--- src/rtl/tff_bank_multi_mode.sv ---
// WIDTH-bit flip-flop bank with a global T/D/JK/SR rule, change strobe,
// saturating changed-bit counter and a sticky SR-illegal flag.
module tff_bank_multi_mode #(
  parameter int WIDTH = 4,
  parameter int CNT_W = 8
) (
  input  logic             clk,
  input  logic             reset,
  input  logic             en,
  input  logic             sclr,
  input  logic [1:0]       mode,
  input  logic [WIDTH-1:0] x,
  input  logic [WIDTH-1:0] y,
  output logic [WIDTH-1:0] A,
  output logic [WIDTH-1:0] chg,
  output logic [CNT_W-1:0] cnt,
  output logic             sr_err
);

  localparam int PC_W  = $clog2(WIDTH + 1);
  localparam int SUM_W = CNT_W + PC_W;
  localparam logic [SUM_W-1:0] CNT_MAX = {{PC_W{1'b0}}, {CNT_W{1'b1}}};

  typedef enum logic [1:0] {
    MODE_T  = 2'b00,
    MODE_D  = 2'b01,
    MODE_JK = 2'b10,
    MODE_SR = 2'b11
  } mode_e;

  mode_e            mode_s;
  logic [WIDTH-1:0] a_q;
  logic [WIDTH-1:0] a_d;
  logic [WIDTH-1:0] chg_q;
  logic [WIDTH-1:0] chg_d;
  logic [CNT_W-1:0] cnt_q;
  logic [CNT_W-1:0] cnt_d;
  logic             sr_err_q;
  logic             sr_err_d;
  logic             sr_illegal;
  logic [WIDTH-1:0] diff;
  logic [PC_W-1:0]  pc;
  logic [SUM_W-1:0] sum;
  logic [CNT_W-1:0] cnt_sat;

  assign mode_s = mode_e'(mode);

  // Per-bit next-state rule; every channel follows the same global mode.
  generate
    for (genvar gi = 0; gi < WIDTH; gi++) begin : g_bit
      logic nxt;
      always_comb begin
        nxt = a_q[gi];
        case (mode_s)
          MODE_T:  nxt = a_q[gi] ^ (x[gi] ^ y[gi]);
          MODE_D:  nxt = x[gi];
          MODE_JK: begin
            case ({x[gi], y[gi]})
              2'b01:   nxt = 1'b0;
              2'b10:   nxt = 1'b1;
              2'b11:   nxt = ~a_q[gi];
              default: nxt = a_q[gi];
            endcase
          end
          MODE_SR: begin
            case ({x[gi], y[gi]})
              2'b01:   nxt = 1'b0;
              2'b10:   nxt = 1'b1;
              default: nxt = a_q[gi];
            endcase
          end
          default: nxt = a_q[gi];
        endcase
      end
      assign a_d[gi] = nxt;
    end
  endgenerate

  assign sr_illegal = (mode_s == MODE_SR) && (|(x & y));
  assign diff       = a_d ^ a_q;

  always_comb begin
    pc = '0;
    for (int i = 0; i < WIDTH; i++) begin
      pc = pc + PC_W'(diff[i]);
    end
  end

  // Sum is wide enough that it cannot wrap before the clamp is applied.
  assign sum     = SUM_W'(cnt_q) + SUM_W'(pc);
  assign cnt_sat = (sum > CNT_MAX) ? {CNT_W{1'b1}} : sum[CNT_W-1:0];

  always_comb begin
    chg_d    = '0;
    cnt_d    = cnt_q;
    sr_err_d = sr_err_q;
    if (sclr) begin
      cnt_d    = '0;
      sr_err_d = 1'b0;
    end else if (en) begin
      chg_d    = diff;
      cnt_d    = cnt_sat;
      sr_err_d = sr_err_q | sr_illegal;
    end
  end

  always_ff @(posedge clk or negedge reset) begin
    if (!reset) begin
      a_q      <= '0;
      chg_q    <= '0;
      cnt_q    <= '0;
      sr_err_q <= 1'b0;
    end else begin
      if (sclr) begin
        a_q <= '0;
      end else if (en) begin
        a_q <= a_d;
      end
      chg_q    <= chg_d;
      cnt_q    <= cnt_d;
      sr_err_q <= sr_err_d;
    end
  end

  assign A      = a_q;
  assign chg    = chg_q;
  assign cnt    = cnt_q;
  assign sr_err = sr_err_q;

endmodule

--- config.mk ---
export PLATFORM = ihp-sg13g2
export DESIGN_NAME = tff_bank_multi_mode
export DESIGN_NICKNAME = d
export VERILOG_FILES = /design/src/rtl/tff_bank_multi_mode.sv
export SDC_FILE = /design/constraint.sdc
export NUM_CORES = 1
export LEC_CHECK = 0
export ABC_AREA = 1
export BUFFER_PORTS_ARGS = -buffer_cell sg13g2_buf_2
export CAP_MARGIN = 10
export CORE_UTILIZATION = 55
export CTS_CLUSTER_SIZE = 4
export DETAILED_ROUTE_END_ITERATION = 6
export GPL_TIMING_DRIVEN = 0
export PLACE_DENSITY = 0.78
export SLEW_MARGIN = 25
export SYNTH_ARGS = -nofsm -noshare
export SYNTH_HDL_FRONTEND = slang
export SYNTH_SLANG_ARGS = --single-unit
export TNS_END_PERCENT = 10
--- constraint.sdc ---
create_clock -name clk -period 1.9 [get_ports clk]
set_input_delay 0.19 -clock clk [delete_from_list [all_inputs] [get_ports clk]]
set_output_delay 0.19 -clock clk [all_outputs]
set_load 0.05 [all_outputs]
--- ihp-sg13g2_excerpts/config.mk ---
# Some lines of ihp-sg13g2/config.mk
# The design's config.mk overrides what is set with ?=.
export DONT_USE_CELLS += \
sg13g2_lgcp_1 \
sg13g2_sighold \
sg13g2_slgcp_1 \
sg13g2_dfrbp_2
export IO_PLACER_V ?= Metal2
export IO_PLACER_H ?= Metal3
export CORE_MARGIN ?= 17.5
export PLACE_DENSITY ?= 0.65
export MIN_ROUTING_LAYER    ?= Metal2
export MAX_ROUTING_LAYER    ?= Metal5
--- ihp-sg13g2_excerpts/tech.lef ---
# Some lines of ihp-sg13g2/lef/sg13g2_tech.lef
LAYER Metal2
  TYPE ROUTING ;
  DIRECTION VERTICAL ;
  PITCH 0.48 ;
  WIDTH 0.20 ;
END Metal2
LAYER Metal3
  TYPE ROUTING ;
  DIRECTION HORIZONTAL ;
  PITCH 0.42 ;
  WIDTH 0.20 ;
END Metal3
LAYER Metal4
  TYPE ROUTING ;
  DIRECTION VERTICAL ;
  PITCH 0.48 ;
  WIDTH 0.20 ;
END Metal4
LAYER Metal5
  TYPE ROUTING ;
  DIRECTION HORIZONTAL ;
  PITCH 0.42 ;
  WIDTH 0.20 ;
END Metal5
# Some lines of ihp-sg13g2/lef/sg13g2_stdcell.lef
SITE CoreSite
  CLASS CORE ;
  SIZE 0.48 BY 3.78 ;
END CoreSite
--- ihp-sg13g2_excerpts/setRC.tcl ---
# Some lines of ihp-sg13g2/setRC.tcl
# kohm/um and pF/um, for estimates until the routed wires are extracted.
set_layer_rc -layer Metal2 -resistance 2.53519E-03 -capacitance 1.69121E-04
set_layer_rc -layer Metal3 -resistance 1.54329E-03 -capacitance 1.82832E-04
set_layer_rc -layer Metal4 -resistance 6.31424E-04 -capacitance 1.66454E-04
set_layer_rc -layer Metal5 -resistance 6.84051E-04 -capacitance 8.57431E-05
set_wire_rc -signal -resistance 2.07259E-03 -capacitance 1.73072E-04
set_wire_rc -clock -resistance 2.48603E-03 -capacitance 1.44812E-04
--- ihp-sg13g2_excerpts/cells.lib ---
/* Parts of the Liberty data used for synthesis and timing (excerpt, values as in the source).
   Cells: for some kinds of gate, the type with the most instances after synthesis of the first run.
   Some cells of the worst setup path after synthesis of the first run are included. Some of that
   path's arcs have their delay table, with only the index points near the path's slews and loads.
   Everything else is left out. */
/* ihp-sg13g2/lib/sg13g2_stdcell_typ_1p20V_25C.lib */
library (sg13g2_stdcell_typ_1p20V_25C) {
  delay_model : table_lookup;
  capacitive_load_unit (1,pf);
  leakage_power_unit : "1pW";
  time_unit : "1ns";
  voltage_unit : "1V";
  nom_temperature : 25;
  nom_voltage : 1.2;
  operating_conditions (sg13g2_stdcell_typ_1p20V_25C) {
    process : 1;
    temperature : 25;
    voltage : 1.2;
  }
  lu_table_template (TIMING_DELAY_7x7ds1) {
    variable_1 : input_net_transition;
    variable_2 : total_output_net_capacitance;
  }
  cell (sg13g2_dfrbpq_1) {
    area : 48.9888;
    cell_leakage_power : 510.516;
    pin (Q) {
      direction : "output";
      function : "IQ";
      max_capacitance : 0.3;
    }
    pin (CLK) {
      direction : "input";
      capacitance : 0.00276968;
    }
    pin (D) {
      direction : "input";
      capacitance : 0.00141962;
    }
    pin (RESET_B) {
      direction : "input";
      capacitance : 0.00508666;
    }
    ff (IQ,IQN) {
      clear : "RESET_B'";
      clocked_on : "CLK";
      next_state : "D";
    }
  }
  cell (sg13g2_inv_1) {
    area : 5.4432;
    cell_leakage_power : 63.0032;
    pin (Y) {
      direction : "output";
      function : "!(A)";
      max_capacitance : 0.3;
      timing () {
        related_pin : "A";
        timing_sense : negative_unate;
        timing_type : combinational;
        cell_fall (TIMING_DELAY_7x7ds1) {
          index_1 ("0.0966, 0.174, 0.3294");
          index_2 ("0.001, 0.0234");
          values ( \
            "0.0396842, 0.11785", \
            "0.0504068, 0.151895", \
            "0.0639681, 0.20284" \
          );
        }
      }
    }
    pin (A) {
      direction : "input";
      capacitance : 0.00286745;
    }
  }
  cell (sg13g2_nand2_1) {
    area : 7.2576;
    cell_leakage_power : 81.2456;
    pin (Y) {
      direction : "output";
      function : "!(A*B)";
      max_capacitance : 0.3;
      timing () {
        related_pin : "A";
        timing_sense : negative_unate;
        timing_type : combinational;
        cell_fall (TIMING_DELAY_7x7ds1) {
          index_1 ("0.0186, 0.0966, 0.174");
          index_2 ("0.001, 0.0234, 0.039");
          values ( \
            "0.0301493, 0.124142, 0.187883", \
            "0.0529312, 0.165599, 0.230177", \
            "0.0657727, 0.201198, 0.27019" \
          );
        }
      }
    }
    pin (A) {
      direction : "input";
      capacitance : 0.00288593;
    }
    pin (B) {
      direction : "input";
      capacitance : 0.00297812;
    }
  }
  cell (sg13g2_nor2b_2) {
    area : 12.7008;
    pin (Y) {
      direction : "output";
      function : "!(A+!B_N)";
      max_capacitance : 0.6;
      timing () {
        related_pin : "B_N";
        timing_sense : positive_unate;
        timing_type : combinational;
        cell_rise (TIMING_DELAY_7x7ds1) {
          index_1 ("0.0966, 0.174, 0.3294");
          index_2 ("0.001, 0.0468");
          values ( \
            "0.116584, 0.252127", \
            "0.14183, 0.278166", \
            "0.178896, 0.316831" \
          );
        }
      }
    }
    pin (A) {
      direction : "input";
      capacitance : 0.00567165;
    }
    pin (B_N) {
      direction : "input";
      capacitance : 0.00268047;
    }
  }
  cell (sg13g2_xnor2_1) {
    area : 14.5152;
    pin (Y) {
      direction : "output";
      function : "!(A^B)";
      max_capacitance : 0.3;
      timing () {
        related_pin : "B";
        timing_sense : non_unate;
        timing_type : combinational;
        cell_rise (TIMING_DELAY_7x7ds1) {
          index_1 ("0.0186, 0.0966, 0.174");
          index_2 ("0.001, 0.0234");
          values ( \
            "0.04714, 0.18021", \
            "0.0754391, 0.216223", \
            "0.0931871, 0.250497" \
          );
        }
      }
    }
    pin (A) {
      direction : "input";
      capacitance : 0.00562179;
    }
    pin (B) {
      direction : "input";
      capacitance : 0.00508831;
    }
  }
}
After elaboration in Yosys (flattened, before gate mapping)
Cells that the tools add are included.
{ "word_totals": {"register_bits": 17, "latch_bits": 0, "ramBits": 0, "mem_bits_ro": 0, "in_bits": 14, "output_inout_bits": 17, "elab_cells": 64, "memories": 0} }
{ "op_classes": {"n_addsub": 4, "n_mul": 0, "div": 0, "n_lt_le_gt_ge": 1, "eq_ne": 15, "shift": 0, "muxes": 21, "n_bitwise": 15, "reduce_logical": 4} }
{ "op_table": {"columns": ["op", "count"], "rows": [
  ["$mux 8", 3],
  ["$eq 2x2->1 const B", 10],
  ["$mux 4", 4],
  ["$pmux 1 s4", 4],
  ["$pmux 1 s3", 4],
  ["$eq 2x1->1 const B", 5],
  ["$add 8x3->9", 1],
  ["$gt 9x8->1 const B", 1],
  ["$pmux 1 s2", 4],
  ["$xor 1x1->1", 8],
  ["$and 4x4->4", 1],
  ["$not 1->1", 4],
  ["$reduce_or 4->1", 1],
  ["$xor 4x4->4", 1],
  ["$add 2x1->3", 1],
  ["$add 3x1->3", 1],
  ["$add 1x1->2", 1],
  ["$logic_not 2->1", 1],
  ["$mux 1", 2],
  ["$reduce_bool 2->1", 1],
  ["$logic_and 1x1->1", 1],
  ["$or 1x1->1", 1]
]} }

Logic depth before layout (Yosys ltp)
Gate-level depths: netlist of the first run.
{ "depth": {"word_depth": 12, "depth_mapped": 20, "ltp_nobuf": 20} }

Worst setup path after synthesis of the first run
No wires, ideal clock.
{ "synth_path": {"path_kind": "register to register", "startpoint": "register a_q[2], in the netlist A[2]", "endpoint": "register cnt_q[0], in the netlist cnt[0]", "setup_time_ns": 0.118, "t_arrival_ns": 1.857, "required_ns": 1.782, "slack_ns": -0.075, "stages_incl_launch_ff": 16, "path_buffers": 0, "synth_period_minus_slack_ns": 1.975, "cell_sequence": "dfrbpq_1 -> inv_1 -> nand2_1 -> o21ai_1 -> a22oi_1 -> nand3_1 -> xnor2_1 -> a21oi_2 -> xnor2_1 -> nor2b_2 -> nor2b_2 -> nor4_2 -> nand4_1 -> nand2_1 -> nand2_1 -> nand2_1"} }
{ "synth_via": {"elab_chain_len": 11, "elab_cells_between_ends": 13, "classes_between": "add/sub: 3; order compare: 1; mux: 6; bitwise: 3"} }
{ "synth_rtl": {"columns": ["item", "line_no", "text"], "rows": [
  ["start, declared", "32", "logic [WIDTH-1:0] a_q;"],
  ["start signal, assigned", "109", "a_q <= '0;"],
  ["start signal, assigned", "115", "a_q <= '0;"],
  ["start signal, assigned", "117", "a_q <= a_d;"],
  ["$not 1->1", "61", "2'b11: nxt = ~a_q[gi];"],
  ["$pmux 1 s3", "58", "case ({x[gi], y[gi]})"],
  ["$pmux 1 s4", "54", "case (mode_s)"],
  ["$xor 4x4->4 *", "80", "assign diff = a_d ^ a_q;"],
  ["$add 2x1->3 *", "85", "pc = pc + PC_W'(diff[i]);"],
  ["$add 3x1->3 *", "85", null],
  ["$add 8x3->9 *", "90", "assign sum = SUM_W'(cnt_q) + SUM_W'(pc);"],
  ["$gt 9x8->1", "91", "assign cnt_sat = (sum > CNT_MAX) ? {CNT_W{1'b1}} : sum[CNT_W-1:0];"],
  ["$mux 8 *", "91", null],
  ["$mux 8 *", "100", "end else if (en) begin"],
  ["$mux 8 *", "97", "if (sclr) begin"],
  ["end signal, assigned", "120", "cnt_q <= cnt_d;"],
  ["end, declared", "36", "logic [CNT_W-1:0] cnt_q;"]
]} }
Every way passes the cells marked *; elsewhere a longest branch is shown, timed or not. The select of a mux whose other input is x is not followed.
A chain may end at the register's enable or synchronous reset.

Worst setup path after layout of the first run
{ "layout_path": {"startpoint": "register a_q[0], in the netlist A[0]", "endpoint": "register cnt_q[4], in the netlist cnt[4]"} }
{ "layout_via": {"elab_chain_len": 12, "elab_cells_between_ends": 14, "classes_between": "add/sub: 4; order compare: 1; mux: 6; bitwise: 3"} }
{ "layout_rtl": {"columns": ["item", "line_no"], "rows": [
  ["$not 1->1", "61"],
  ["$pmux 1 s3", "58"],
  ["$pmux 1 s4", "54"],
  ["$xor 4x4->4 *", "80"],
  ["$add 1x1->2 *", "85"],
  ["$add 2x1->3 *", "85"],
  ["$add 3x1->3 *", "85"],
  ["$add 8x3->9 *", "90"],
  ["$gt 9x8->1", "91"],
  ["$mux 8 *", "91"],
  ["$mux 8 *", "100"],
  ["$mux 8 *", "97"]
]} }
Marked as above.

The excerpt's cells in the synthesized netlist of the first run
{ "synth_cells_by_type": {"columns": ["cell_type", "count", "area_um2"], "rows": [
  ["nand2_1", 60, 435.5],
  ["inv_1", 22, 119.8],
  ["dfrbpq_1", 17, 832.8],
  ["xnor2_1", 17, 246.8],
  ["nor2b_2", 2, 25.4],
  ["types not in the excerpt (16)", 58, 558.7],
  ["total", 176, 2218.9]
]} }

Cell delays on the worst setup path before layout of the first run
No wires, ideal clock.
{ "synth_path_start": {"path_kind": "register to register", "launch_clock_arrival_ns": 0.0000} }
{ "synth_arcs": {"columns": ["cell_type", "arc", "edge_in_out", "input_transition_ns", "load_cap_pF", "cell_delay_ns", "out_arrival_ns"], "rows": [
  ["dfrbpq_1", "CLK -> Q", "rise -> rise", 0.0000, 0.0673, 0.3347, 0.3347],
  ["inv_1", "A -> Y", "rise -> fall", 0.2792, 0.0149, 0.1381, 0.4728],
  ["nand2_1", "A -> Y", "fall -> rise", 0.1006, 0.0033, 0.0532, 0.5259],
  ["o21ai_1", "B1 -> Y", "rise -> fall", 0.0406, 0.0030, 0.0451, 0.5711],
  ["a22oi_1", "B2 -> Y", "fall -> rise", 0.0390, 0.0031, 0.0689, 0.6399],
  ["nand3_1", "B -> Y", "rise -> fall", 0.0676, 0.0130, 0.1448, 0.7848],
  ["xnor2_1", "B -> Y", "fall -> fall", 0.1318, 0.0088, 0.1464, 0.9312],
  ["a21oi_2", "A2 -> Y", "fall -> rise", 0.0774, 0.0074, 0.0911, 1.0223],
  ["xnor2_1", "B -> Y", "rise -> rise", 0.0610, 0.0085, 0.1087, 1.1310],
  ["nor2b_2", "B_N -> Y", "rise -> rise", 0.1238, 0.0058, 0.1398, 1.2708],
  ["nor2b_2", "A -> Y", "rise -> fall", 0.0490, 0.0133, 0.0454, 1.3162],
  ["nor4_2", "D -> Y", "fall -> rise", 0.0390, 0.0134, 0.1438, 1.4600],
  ["nand4_1", "A -> Y", "rise -> fall", 0.1750, 0.0171, 0.2462, 1.7062],
  ["nand2_1", "A -> Y", "fall -> rise", 0.2407, 0.0029, 0.0707, 1.7768],
  ["nand2_1", "A -> Y", "rise -> fall", 0.0604, 0.0028, 0.0509, 1.8278],
  ["nand2_1", "A -> Y", "fall -> rise", 0.0368, 0.0014, 0.0289, 1.8566]
]} }
{ "synth_capture": {"t_arrival_ns": 1.8566, "required_ns": 1.7817, "slack_ns": -0.0749} }

==> metrics.md, run 1 <==
| Metric | Value |
|---|---|
| Status | completed |
| WHS Endpoint | cnt[7] |
| Tap cells | 0 |
| LEAKAGE | 78.9 nW |
| Crit-path slowest cell | dfrbpq_2 |
| Mux cell area share after synthesis | 0% |
| WP buf/inv | 1 |
| Vias | between 1000 and 1500 |
| WP data required | around 2 ns |
| Synthesized Nets | 190 |
| DR WL/cell | between 20 and 25 µm |
| Reg2reg start | A[0] |
| DRC violations left | 0 |
| Post-synthesis compound-gate area fraction | under 10% |
| Critical path peak fanout | 4 |
| Power Dens Cells | 394 nW/µm² |
| Pins over their fanout limit | 0 |
| Worst-skew pair later-pin latency | between 0.15 and 0.2 ns |
| Initial Utilization | 58.3% |
| Share of post-route cells with drive strength above 1 | 32.5% |
| Area share of and/or/nand/nor cells after synthesis | 35.3% |
| Hold Path Class | input pin to register |
| Setup crit end kind | register |
| Critical path type | register to register |
| Final worst-path cycle share | 99.9% |
| Final antenna-violating net count | 0 |
| Most frequent cells in the layout | nand2_1 (41), buf_2 (38), inv_1 (24) |
| Wl on Metal2 | 2.63 mm |
| Via/cell ratio | 5.54 |
| Depth of the most critical reg-to-reg path | 18 |
| Number of global-route vias before repair | 1231 |
| Max Cap Viol | 0 |
| Overall routing resource usage | 7.40% |
| CTS H-tree depth | 2 |
| Slew @ Worst Pin | around 0.32 ns |
| Setup TNS | 0 ns |
| Antenna violations before repair | 0 |
| Post-Syn Instances | 176 |
| TritonCTS Sinks | 17 |
| Die ar. | 9710 µm² |
| Clk_skew | 0.00494 ns |
| Max-slew violation count | 0 |
| Dpl hpwl | 3.57 mm |
| Final instance area | 2770 µm² |
| Mean Syn Cell Area | around 13 µm² |
| Die Wd | 98.5 µm |
| CORE AREA | between 3000 and 4000 µm² |
| Ys Warns | 1 |
| Most common cell after layout, fill and taps aside | nand2_1 |
| Synth-to-Final Area Change | 24.9% |
| Root Buffer | buf_2 |
| # IOs | 31 |
| Area of the mapped netlist | 2220 µm² |
| TritonCTS Buffers | 5 |
| Max Buffers Root-to-Sink | 2 |
| Final #Nets | 244 |
| Largest family of logic cells by synthesized area | simple AND/OR/NAND/NOR gates |
| CTS tree | built |
| DRT iter0 DRCs | 99 |
| Row count | 16 |
| Routed WL | 4.95 mm |
| Clock transition at the registers of the reported paths | about 0.06 ns |
| Cell variety after synth | 21 |
| Sequential area share after synthesis | 37.5% |
| Critical-path cell list | nand2_2, nand3_1, nand2_1, a21oi_2, nand2_2, nand2_2, nand3_1, a21oi_2, xnor2_1, nor2b_2, nor2b_2, buf_2, nor2_1, a21oi_1, or2_2, nand2_2, nand2_2, nand2_2 |
| Grt total ovfl | 0 |
| Final hold violation count | 0 |
| Critical Path Start Type | register |
| Port Buffer Count | 30 |
| Yosys reg bits | 17 |
| Hold Path Cell Cnt | 2 |
| RSZ-0062 raised after global routing | true |
| Worst EP arrival | 1.98 ns |
| Hold Buf Count CTS | 0 |
| Post-DP Area | 2520 µm² |
| Max transition margin | between 80% and 90% |
| IR drop worst, VDD | 0.00356 V |
| Max Clock Freq | about 0.53 GHz |
| Tmin final | 1.90 ns |
| Metal4 wire length | 385 µm |
| WL Metal3 | roughly 1.9 mm |
| Antenna cells | 0 |
| Top cell family by delay on the critical path | simple AND/OR/NAND/NOR gates |
| XOR/XNOR share of the synthesized area | 11.8% |
| First-pass GRT wire length | around 7.6 mm |
| Routability cong. | 0.475 |
| Setup slack, reg-to-reg | between 0.0015 and 0.002 ns |
| Min-delay src | sclr |
| DRT Pass-1 Iters | 4 |
| Largest net degree at the start of global routing | 9 |
| Critical R2R Capture | cnt[4] |
| Setup Viol. Count Final | 0 |
| Slowest cell delay on critical path | 0.23 ns |
| Die Y | 98.5 µm |
| Most frequent CP cell | nand2_2 |
-- cells in the mapped netlist, drive strengths merged --
cell     n  area [µm²]
a21oi    6        70.8
a22oi    4        43.4
buf      1        9.07
dfrbpq  17         833
inv     23         127
nand2   63         468
nand2b   2        18.1
nand3   13         118
nand4    2        21.8
nor2    12        90.7
nor2b    3        34.5
nor4     1        21.8
o21ai   10        90.7
or2      1        10.9
xnor2   17         247
xor2     1        14.5
-- power by group --
group	internal, mW	switching [mW]	total, mW
Sequential	0.528	0.0206	0.549
Clock	0.0571	0.0888	0.146
Combinational	0.158	0.241	0.399
Total	0.743	0.350	1.09
-- layout make-up --
cell class | count | area, µm²
Buffer | 1 | 9.07
Clock buffer | 5 | 45.4
Inverter | 23 | 132
Fill cell | 191 | 1030
Clock inverter | 3 | 16.3
Timing Repair Buffer | 47 | 406
Multi-Input combinational cell | 135 | 1330
Sequential cell | 17 | 836
-- registers in the layout, indices dropped and copies added (netlist names) --
signal / count
cnt: 8
A: 4
chg: 4
sr_err: 1
-- per-stage QoR --
stage | util [%] | std cells | total power, mW | hold slack (ns) | setup WS (ns)
2_1_floorplan | - | 176 | 0.802 | 0.243 | 0.0451
3_5_place_dp | 66.2 | 209 | 0.883 | 0.289 | -0.224
3_3_place_gp | 65.6 | 206 | 0.869 | 0.282 | -0.120
4_1_cts | 69.7 | 225 | 1.04 | 0.138 | 0.00228
6_report | 72.9 | 231 | 1.09 | 0.148 | 0.00194
5_1_grt | 72.9 | 231 | 1.15 | 0.131 | -0.119
-- per-layer routing --
metal | vias up | part of all wire [%] | track usage [%]
Metal2 | 545 | 53 | 20.6
Metal1 | 675 | - | -
Metal3 | 59 | 39 | 10.2
Metal4 | 0 | 7.8 | 0.206
Metal5 | - | 0 | 0
-- cell families after synthesis --
group / Yosys count
simple gates: 97
buf+inv: 24
compound gates: 20
xor+xnor: 18
flops: 17
-- worst max-delay path by stage --
stage               startpoint     end  slack (ns)  cells after the start
finish                    A[0]  cnt[4]       0.002                     18
global route              A[0]  cnt[1]       -0.12                     18
CTS                       A[0]  cnt[4]       0.002                     20
detailed placement     mode[0]  cnt[4]       -0.22                     19
global placement          x[2]  cnt[0]       -0.12                     15
floorplan                 A[2]  cnt[0]        0.05                     15
-- timing repair --
item,in CTS,in global routing
gates resized for setup,2,22
pin swaps,4,12
setup endpoints to repair,7,8
setup buffers,8,6
No activity file was read; power rests on OpenSTA's default activity.
==> run 2: changes to the inputs <==
==> constraint.sdc (replaced) <==
create_clock -name clk -period 1.9 [get_ports clk]
set_input_delay 0.57 -clock clk [delete_from_list [all_inputs] [get_ports clk]]
set_output_delay 0.57 -clock clk [all_outputs]
set_load 0.05 [all_outputs]
==> run 2 against run 1 <==
Against the previous run: the run now ends with negative setup slack unresolved; die area is the same; worst setup slack worse by 0.25 ns; global-route usage rose by 0.37 points; hold slack improved by 0.16 ns; power increased by 4.3%; clock power fell by 3%; combinational power rose by 13%; final area grew 10%; sequential cell count unchanged; fmax is 12% lower; critical path depth is 1 lower; sequential share of layout area shrank 2.9 points; critical path type is now input pin to register; largest power group unchanged.
==> metrics.md, run 2 (synthesis results as in run 1) <==
| Metric | Value |
|---|---|
| Sw Ratio | 31.8% (-0.28 points) |
| Filler instances | 156 (-18%) |
| Die Y | 98.5 µm (unchanged) |
| # IOs | 31 (unchanged) |
| Root Buffer | buf_2 |
| Tmin final | 2.15 ns (+0.255 ns) |
| CTS tree | built |
| Max-slew violation count | 0 (unchanged) |
| Routability cong. | 0.476 (+0.34%) |
| Sw Pwr | 362 µW (+3.4%) |
| RSZ-0062 raised after global routing | true |
| Largest register FFs | 8 (unchanged) |
| Setup crit end kind | register |
| Critical Path Start Type | input pin |
| Status | complete, but fails checks |
| DRC violations left | 0 (unchanged) |
| Die ar. | 9710 µm² (unchanged) |
| Clk_skew | 0.00769 ns (+0.00275 ns) |
| Reg2reg start | A[2] |
| TritonCTS Buffers | 5 (unchanged) |
| Final setup margin | -0.253 ns (-0.255 ns) |
| Number of global-route vias before repair | 1309 (+6.3%) |
| Comb power frac | 39.4% (+2.9 points) |
| Overall routing resource usage | 7.76% (+0.37 points) |
| Hold Path Class | register to register |
| Tap cells | 0 (unchanged) |
| Row count | 16 (unchanged) |
| Worst EP arrival | 2.22 ns (+0.24 ns) |
| Final core occ | 80.4% (+7.5 points) |
| Via/cell ratio | 5.89 (+6.5%) |
| Synth-to-Final Area Change | 37.8% |
| Critical path peak fanout | 5 (+1) |
| Most frequent cells in the layout | nand2_1 (42), buf_2 (42), inv_1 (25) |
| Sequential share of power | 48.2% (-2.0 points) |
| DR WL/cell | 22.6 µm (+5.4%) |
| Worst setup path startpoint | y[2] |
| Antenna cells | 0 (unchanged) |
| Final worst-path cycle share | 113% (+13 points) |
| Routed WL | 5.55 mm (+12%) |
| Register Area | 833 µm² (-0.43%) |
| Final hold violation count | 0 (unchanged) |
| DP Worst Slack | -0.583 ns (-0.359 ns) |
| Initial Utilization | 58.3% (unchanged) |
| DRT iter0 DRCs | 161 (+63%) |
| Clock Power Share | 12.4% (-0.9 points) |
| Vias | 1450 (+13%) |
| WP data required | 1.97 ns (about the same) |
| Worst-skew pair later-pin latency | 0.19 ns (about the same) |
| DRT Pass-1 Iters | 4 (unchanged) |
| Antenna violations before repair | 0 (unchanged) |
| Share of post-route cells with drive strength above 1 | 33.7% (+1.3 points) |
| Dpl hpwl | 3.52 mm (-1.4%) |
| CTS H-tree depth | 2 (unchanged) |
| Max Cap Viol | 0 (unchanged) |
| Pins over their fanout limit | 0 (unchanged) |
| Largest net degree at the start of global routing | 9 (unchanged) |
| Slew @ Worst Pin | 0.369 ns (+0.0508 ns) |
| Area of the multi-input gates | 1340 µm² (+0.68%) |
| Max Clock Freq | 0.465 GHz (-12%) |
| Power Dens Cells | 373 nW/µm² (-5.4%) |
| Depth of the most critical reg-to-reg path | 17 (-1) |
| Clock transition at the registers of the reported paths | 0.06 ns (about the same) |
| Setup slack, reg-to-reg | -0.14 ns (-0.14 ns) |
| CP endpoint | cnt[2] |
| IR drop worst, VDD | 0.00314 V (-12%) |
| CORE AREA | 3800 µm² (unchanged) |
| Critical path type | input pin to register |
| Grt total ovfl | 0 (unchanged) |
| Port Buffer Count | 30 (unchanged) |
| Die Wd | 98.5 µm (unchanged) |
| Final #Nets | 259 (+6.1%) |
| Failing checks | negative setup slack |
| Setup Viol. Count Final | 9 (+9) |
| LEAKAGE | 72.6 nW (-8.0%) |
| TritonCTS Sinks | 17 (unchanged) |
| Pint | 778 µW (+4.7%) |
| Max Buffers Root-to-Sink | 2 (unchanged) |
| Critical R2R Capture | cnt[2] |
| First-pass GRT wire length | 8.07 mm (+6.6%) |
| WHS | 0.305 ns (+0.157 ns) |
| Final antenna-violating net count | 0 (unchanged) |
| Max transition margin | 85.3% (-2.0 points) |
-- run 2: cell count changes in the layout (fill, tap and decap cells not counted), moves of 2 or more --
cell      delta
buf_1        +6
buf_16       +4
dfrbpq_1     +2
nor2_2       +2
dfrbpq_2     -2
nor2_1       -2
buf_2        +4
-- run 2: stage by stage --
stage          power [mW]  TNS (ns)  instance area [µm²]  instances
2_1_floorplan       0.801     -1.65                 2220        176
3_3_place_gp        0.867     -3.69                 2490        206
3_5_place_dp        0.887     -4.30                 2510        209
4_1_cts              1.10     -1.50                 2930        246
5_1_grt              1.20     -3.09                 3060        246
6_report             1.14     -1.97                 3060        246
-- run 2: worst min path at each step --
| stage | from | end | slack, ns | cells past startpoint |
|---|---|---|---|---|
| after global routing | sr_err | sr_err | 0.32 | 2 |
| after CTS | sr_err | sr_err | 0.31 | 2 |
| after detailed placement | sr_err | sr_err | 0.29 | 2 |
| after floorplan | sr_err | sr_err | 0.42 | 2 |
| after global placement | sr_err | sr_err | 0.28 | 2 |
| final | sr_err | sr_err | 0.30 | 2 |
-- run 2: timing repair --
item | 4_1_cts | 5_1_grt
cloned | 0 | 0
setup buffers | 30 | 4
endpoints found under the setup margin | 8 | 9
hold buffers | 0 | 0
pin swaps | 12 | 12
gates resized for setup | 21 | 21
-- run 2: worst max-delay path, cell delays in order --
cell and delay, ns:
buf_16 0.05, buf_1 0.08, o21ai_1 0.09, a22oi_1 0.10, nand3_1 0.12, buf_1 0.10
xnor2_1 0.12, a21oi_2 0.10, xnor2_1 0.13, nor2b_2 0.14, nor2b_2 0.04, nor4_2 0.14
nand4_1 0.17, buf_4 0.14, nand2_2 0.04, nand2_2 0.05, nand2_2 0.03
-- run 2: metal layers --
layer | part of all wire [%] | track usage (%) | up-vias | wire (µm)
Metal1 | - | - | 703 | -
Metal4 | 9.3 | 0.361 | 0 | 517
Metal2 | 52 | 21.7 | 668 | 2890
Metal3 | 39 | 10.5 | 79 | 2140
Metal5 | 0 | 0 | - | 0
-- run 2: final cells by class --
| class | count | area share [%] |
|---|---|---|
| clock buffer | 5 | 1.48 |
| sequential | 17 | 27.2 |
| multi-input combinational | 135 | 43.7 |
| buffer | 1 | 0.297 |
| inverter | 23 | 4.15 |
| clock inverter | 3 | 0.534 |
| timing repair buffer | 62 | 22.6 |
-- run 2: power by group through the flow --
stage          Clock, mW  Sequential, mW  Combinational, mW
2_1_floorplan          0           0.610              0.191
3_3_place_gp           0           0.556              0.311
3_5_place_dp           0           0.558              0.329
4_1_cts            0.143           0.550              0.402
5_1_grt            0.163           0.552              0.481
6_report           0.141           0.550              0.450
==> run 3: changes to the inputs <==
--- a/config.mk
+++ b/config.mk
@@ -8,7 +8,9 @@
 export ABC_AREA = 1
 export BUFFER_PORTS_ARGS = -buffer_cell sg13g2_buf_2
 export CAP_MARGIN = 10
-export CORE_UTILIZATION = 55
+export CELL_PAD_IN_SITES_DETAIL_PLACEMENT = 1
+export CELL_PAD_IN_SITES_GLOBAL_PLACEMENT = 1
+export CORE_UTILIZATION = 41
 export CTS_CLUSTER_SIZE = 4
 export DETAILED_ROUTE_END_ITERATION = 6
 export GPL_TIMING_DRIVEN = 0
==> run 3 against run 2 <==
Against the previous run: the flow still finishes with violations (negative setup slack); utilization fell by 22 points; via count shrank 3.0%; clock skew is 0.0026 ns lower; power grew 7.8%; die area up 21%; non-clock buffer count down 2; critical path depth increased by 3; critical endpoint is now cnt[1]; fmax is 4.8% lower; cell count down 0.81%; sequential cell count unchanged; wire length increased by 12%; sequential power is 0.7% higher.
==> metrics.md, run 3 (synthesis results as in run 1) <==
| Metric | Value |
|---|---|
| Status | complete, but fails checks |
| Failing checks | negative setup slack |
| Comb power frac | 39.5% (about the same) |
| Initial Utilization | 42.3% (-16 points) |
| Power consumption | 1.23 mW (+7.8%) |
| Tap cells | 0 (unchanged) |
| Clock transition at the registers of the reported paths | 0.04 ns (-0.02 ns) |
| Die Y | 109 µm (+10%) |
| Hold Buf Count CTS | 0 (unchanged) |
| Tmin final | 2.26 ns (+0.110 ns) |
| Die Wd | 109 µm (+10%) |
| Setup crit end kind | register |
| Placed Cells | 209 (unchanged) |
| CORE AREA | 5240 µm² (+38%) |
| Area of the multi-input gates | 1330 µm² (-0.41%) |
| Slew @ Worst Pin | 0.376 ns (+0.00763 ns) |
| Port Buffer Count | 30 (unchanged) |
| GR Util Metal2 | 19.6% (-2.1 points) |
| Root Buffer | buf_4 |
| Final cell count without fillers | 244 (-0.81%) |
| Pint | 835 µW (+7.4%) |
| Worst-skew pair later-pin latency | 0.19 ns (about the same) |
| Grt total ovfl | 0 (unchanged) |
| Max Clock Freq | 0.442 GHz (-4.8%) |
| Routability cong. | 0.471 (-1.2%) |
| TritonCTS Sinks | 17 (unchanged) |
| First-pass GRT wire length | 9.00 mm (+12%) |
| Clk_skew | 0.00507 ns (-0.00263 ns) |
| CTS H-tree depth | 2 (unchanged) |
| Antenna violations before repair | 0 (unchanged) |
| Final worst-path cycle share | 119% (+5.8 points) |
| Critical path type | input pin to register |
| Metal4 usage | 0.163% (-0.20 points) |
| WHS | 0.303 ns (-0.00179 ns) |
| Final antenna-violating net count | 0 (unchanged) |
| Overall routing resource usage | 6.87% (-0.89 points) |
| GR Layer Usage Metal3 | 9.22% (-1.3 points) |
| # IOs | 31 (unchanged) |
| DRT iter0 DRCs | 135 (-16%) |
| Final hold violation count | 0 (unchanged) |
| LEAKAGE | 129 nW (+78%) |
| Largest net degree at the start of global routing | 9 (unchanged) |
| Critical Path Start Type | input pin |
| Dpl hpwl | 4.08 mm (+16%) |
| Gr busiest metal | Metal2 |
| Routed WL | 6.22 mm (+12%) |
| Hold Path Class | register to register |
| RSZ-0062 raised after global routing | true |
| Antenna cells | 0 (unchanged) |
| Max transition margin | 85.0% (-0.30 points) |
| Final #Nets | 257 (-0.77%) |
| Max Buffers Root-to-Sink | 2 (unchanged) |
| Filler instances | 386 (+150%) |
| Die ar. | 11800 µm² (+21%) |
| Final setup margin | -0.362 ns (-0.110 ns) |
| Post-DP Area | 2510 µm² (unchanged) |
| Max Cap Viol | 0 (unchanged) |
| Sw Pwr | 394 µW (+8.7%) |
| Sw Ratio | 32.0% (+0.27 points) |
| WP data required | 1.97 ns (about the same) |
| DR WL/cell | 25.5 µm (+13%) |
| Number of global-route vias before repair | 1353 (+3.4%) |
| Largest register FFs | 8 (unchanged) |
| DRT Pass-1 Iters | 4 (unchanged) |
| Worst EP arrival | 2.33 ns (+0.11 ns) |
| Pins over their fanout limit | 0 (unchanged) |
| Power Dens Cells | 403 nW/µm² (+8.1%) |
| Max-slew violation count | 0 (unchanged) |
| Share of post-route cells with drive strength above 1 | 30.7% (-3.0 points) |
| Sequential share of power | 45.1% (-3.1 points) |
| Final instance area | 3050 µm² (-0.30%) |
| Most common cell after layout, fill and taps aside | nand2_1 |
| Setup Viol. Count Final | 8 (-1) |
| Synth-to-Final Area Change | 37.4% |
| Row count | 19 (+3) |
| IR drop worst, VDD | 0.00223 V (-29%) |
| CTS tree | built |
| DRC violations left | 0 (unchanged) |
| Via/cell ratio | 5.76 (-2.2%) |
| Clock Power Share | 15.4% (+3.0 points) |
| TritonCTS Buffers | 5 (unchanged) |
| Vias | 1406 (-3.0%) |
| Critical path peak fanout | 3 (-2) |
| Register Area | 833 µm² (unchanged) |
| Most frequent cells in the layout | nand2_1 (42), buf_2 (27), buf_1 (27) |
==> run 3: cell types whose count changed in the layout (fill, tap and decap cells not counted) <==
cell | before | now
a21oi_1 | 2 | 3
buf_2 | 42 | 27
buf_1 | 20 | 27
a21oi_2 | 4 | 3
inv_2 | 1 | 3
inv_1 | 25 | 23
buf_8 | 1 | 0
buf_4 | 1 | 8
==> run 3: what timing repair did <==
action,CTS,global route
resized for setup,31,3
pin swaps,15,16
setup buffers,21,7
endpoints found under the setup margin,8,8
==> run 3: worst max-delay path, stage by stage <==
cell	delay (ns)
buf_16	0.06
buf_4	0.07
nand2_1	0.04
o21ai_1	0.05
a22oi_1	0.11
nand3_1	0.19
xnor2_1	0.18
a21oi_2	0.11
xnor2_1	0.15
buf_1	0.11
buf_1	0.08
buf_1	0.07
buf_1	0.07
buf_1	0.09
buf_1	0.07
buf_1	0.07
xor2_1	0.12
nand2_2	0.06
nand2_2	0.03
nand2_1	0.04
==> run 3: path summary, 6_finish.rpt <==
check	from	endpoint	slack, ns	depth (start not counted)
max	x[2]	cnt[1]	-0.36	20
min	sr_err	sr_err	0.30	2
max reg2reg	A[2]	cnt[1]	-0.27	19
min reg2reg	sr_err	sr_err	0.30	2
max in group asynchronous	reset	cnt[1]	1.04	2
min in group asynchronous	reset	cnt[4]	0.57	1
==> run 3: power by group through the flow <==
stage	Combinational (mW)	Sequential (mW)	Clock, mW
detailed placement	0.332	0.559	0
global route	0.523	0.558	0.209
floorplan	0.191	0.610	0
CTS	0.439	0.554	0.197
finish	0.486	0.554	0.189
global placement	0.316	0.557	0
==> run 3: through the flow <==
stage / TNS, ns / worst slack (ns) / util, %
6_report: -2.47 / -0.362 / 58.2
3_5_place_dp: -4.81 / -0.644 / 48.0
5_1_grt: -3.84 / -0.543 / 58.2
4_1_cts: -1.39 / -0.193 / 56.8
3_3_place_gp: -4.06 / -0.558 / 47.5
2_1_floorplan: -1.65 / -0.229 / -
==> run 3: layout make-up <==
cell class                 instances  area share, %
buffer                             1          0.298
clock buffer                       5           2.38
clock inverter                     3          0.536
inverter                          23           4.29
multi-input combinational        135           43.6
sequential                        17           27.3
timing repair buffer              60           21.5
==> run 3: metal layers <==
layer | routed length, µm | vias to the layer above | part of all wire [%]
Metal3 | 2360 | 34 | 38
Metal2 | 3690 | 667 | 59
Metal4 | 164 | 0 | 2.6
Metal5 | 0 | - | 0
Metal1 | - | 705 | -
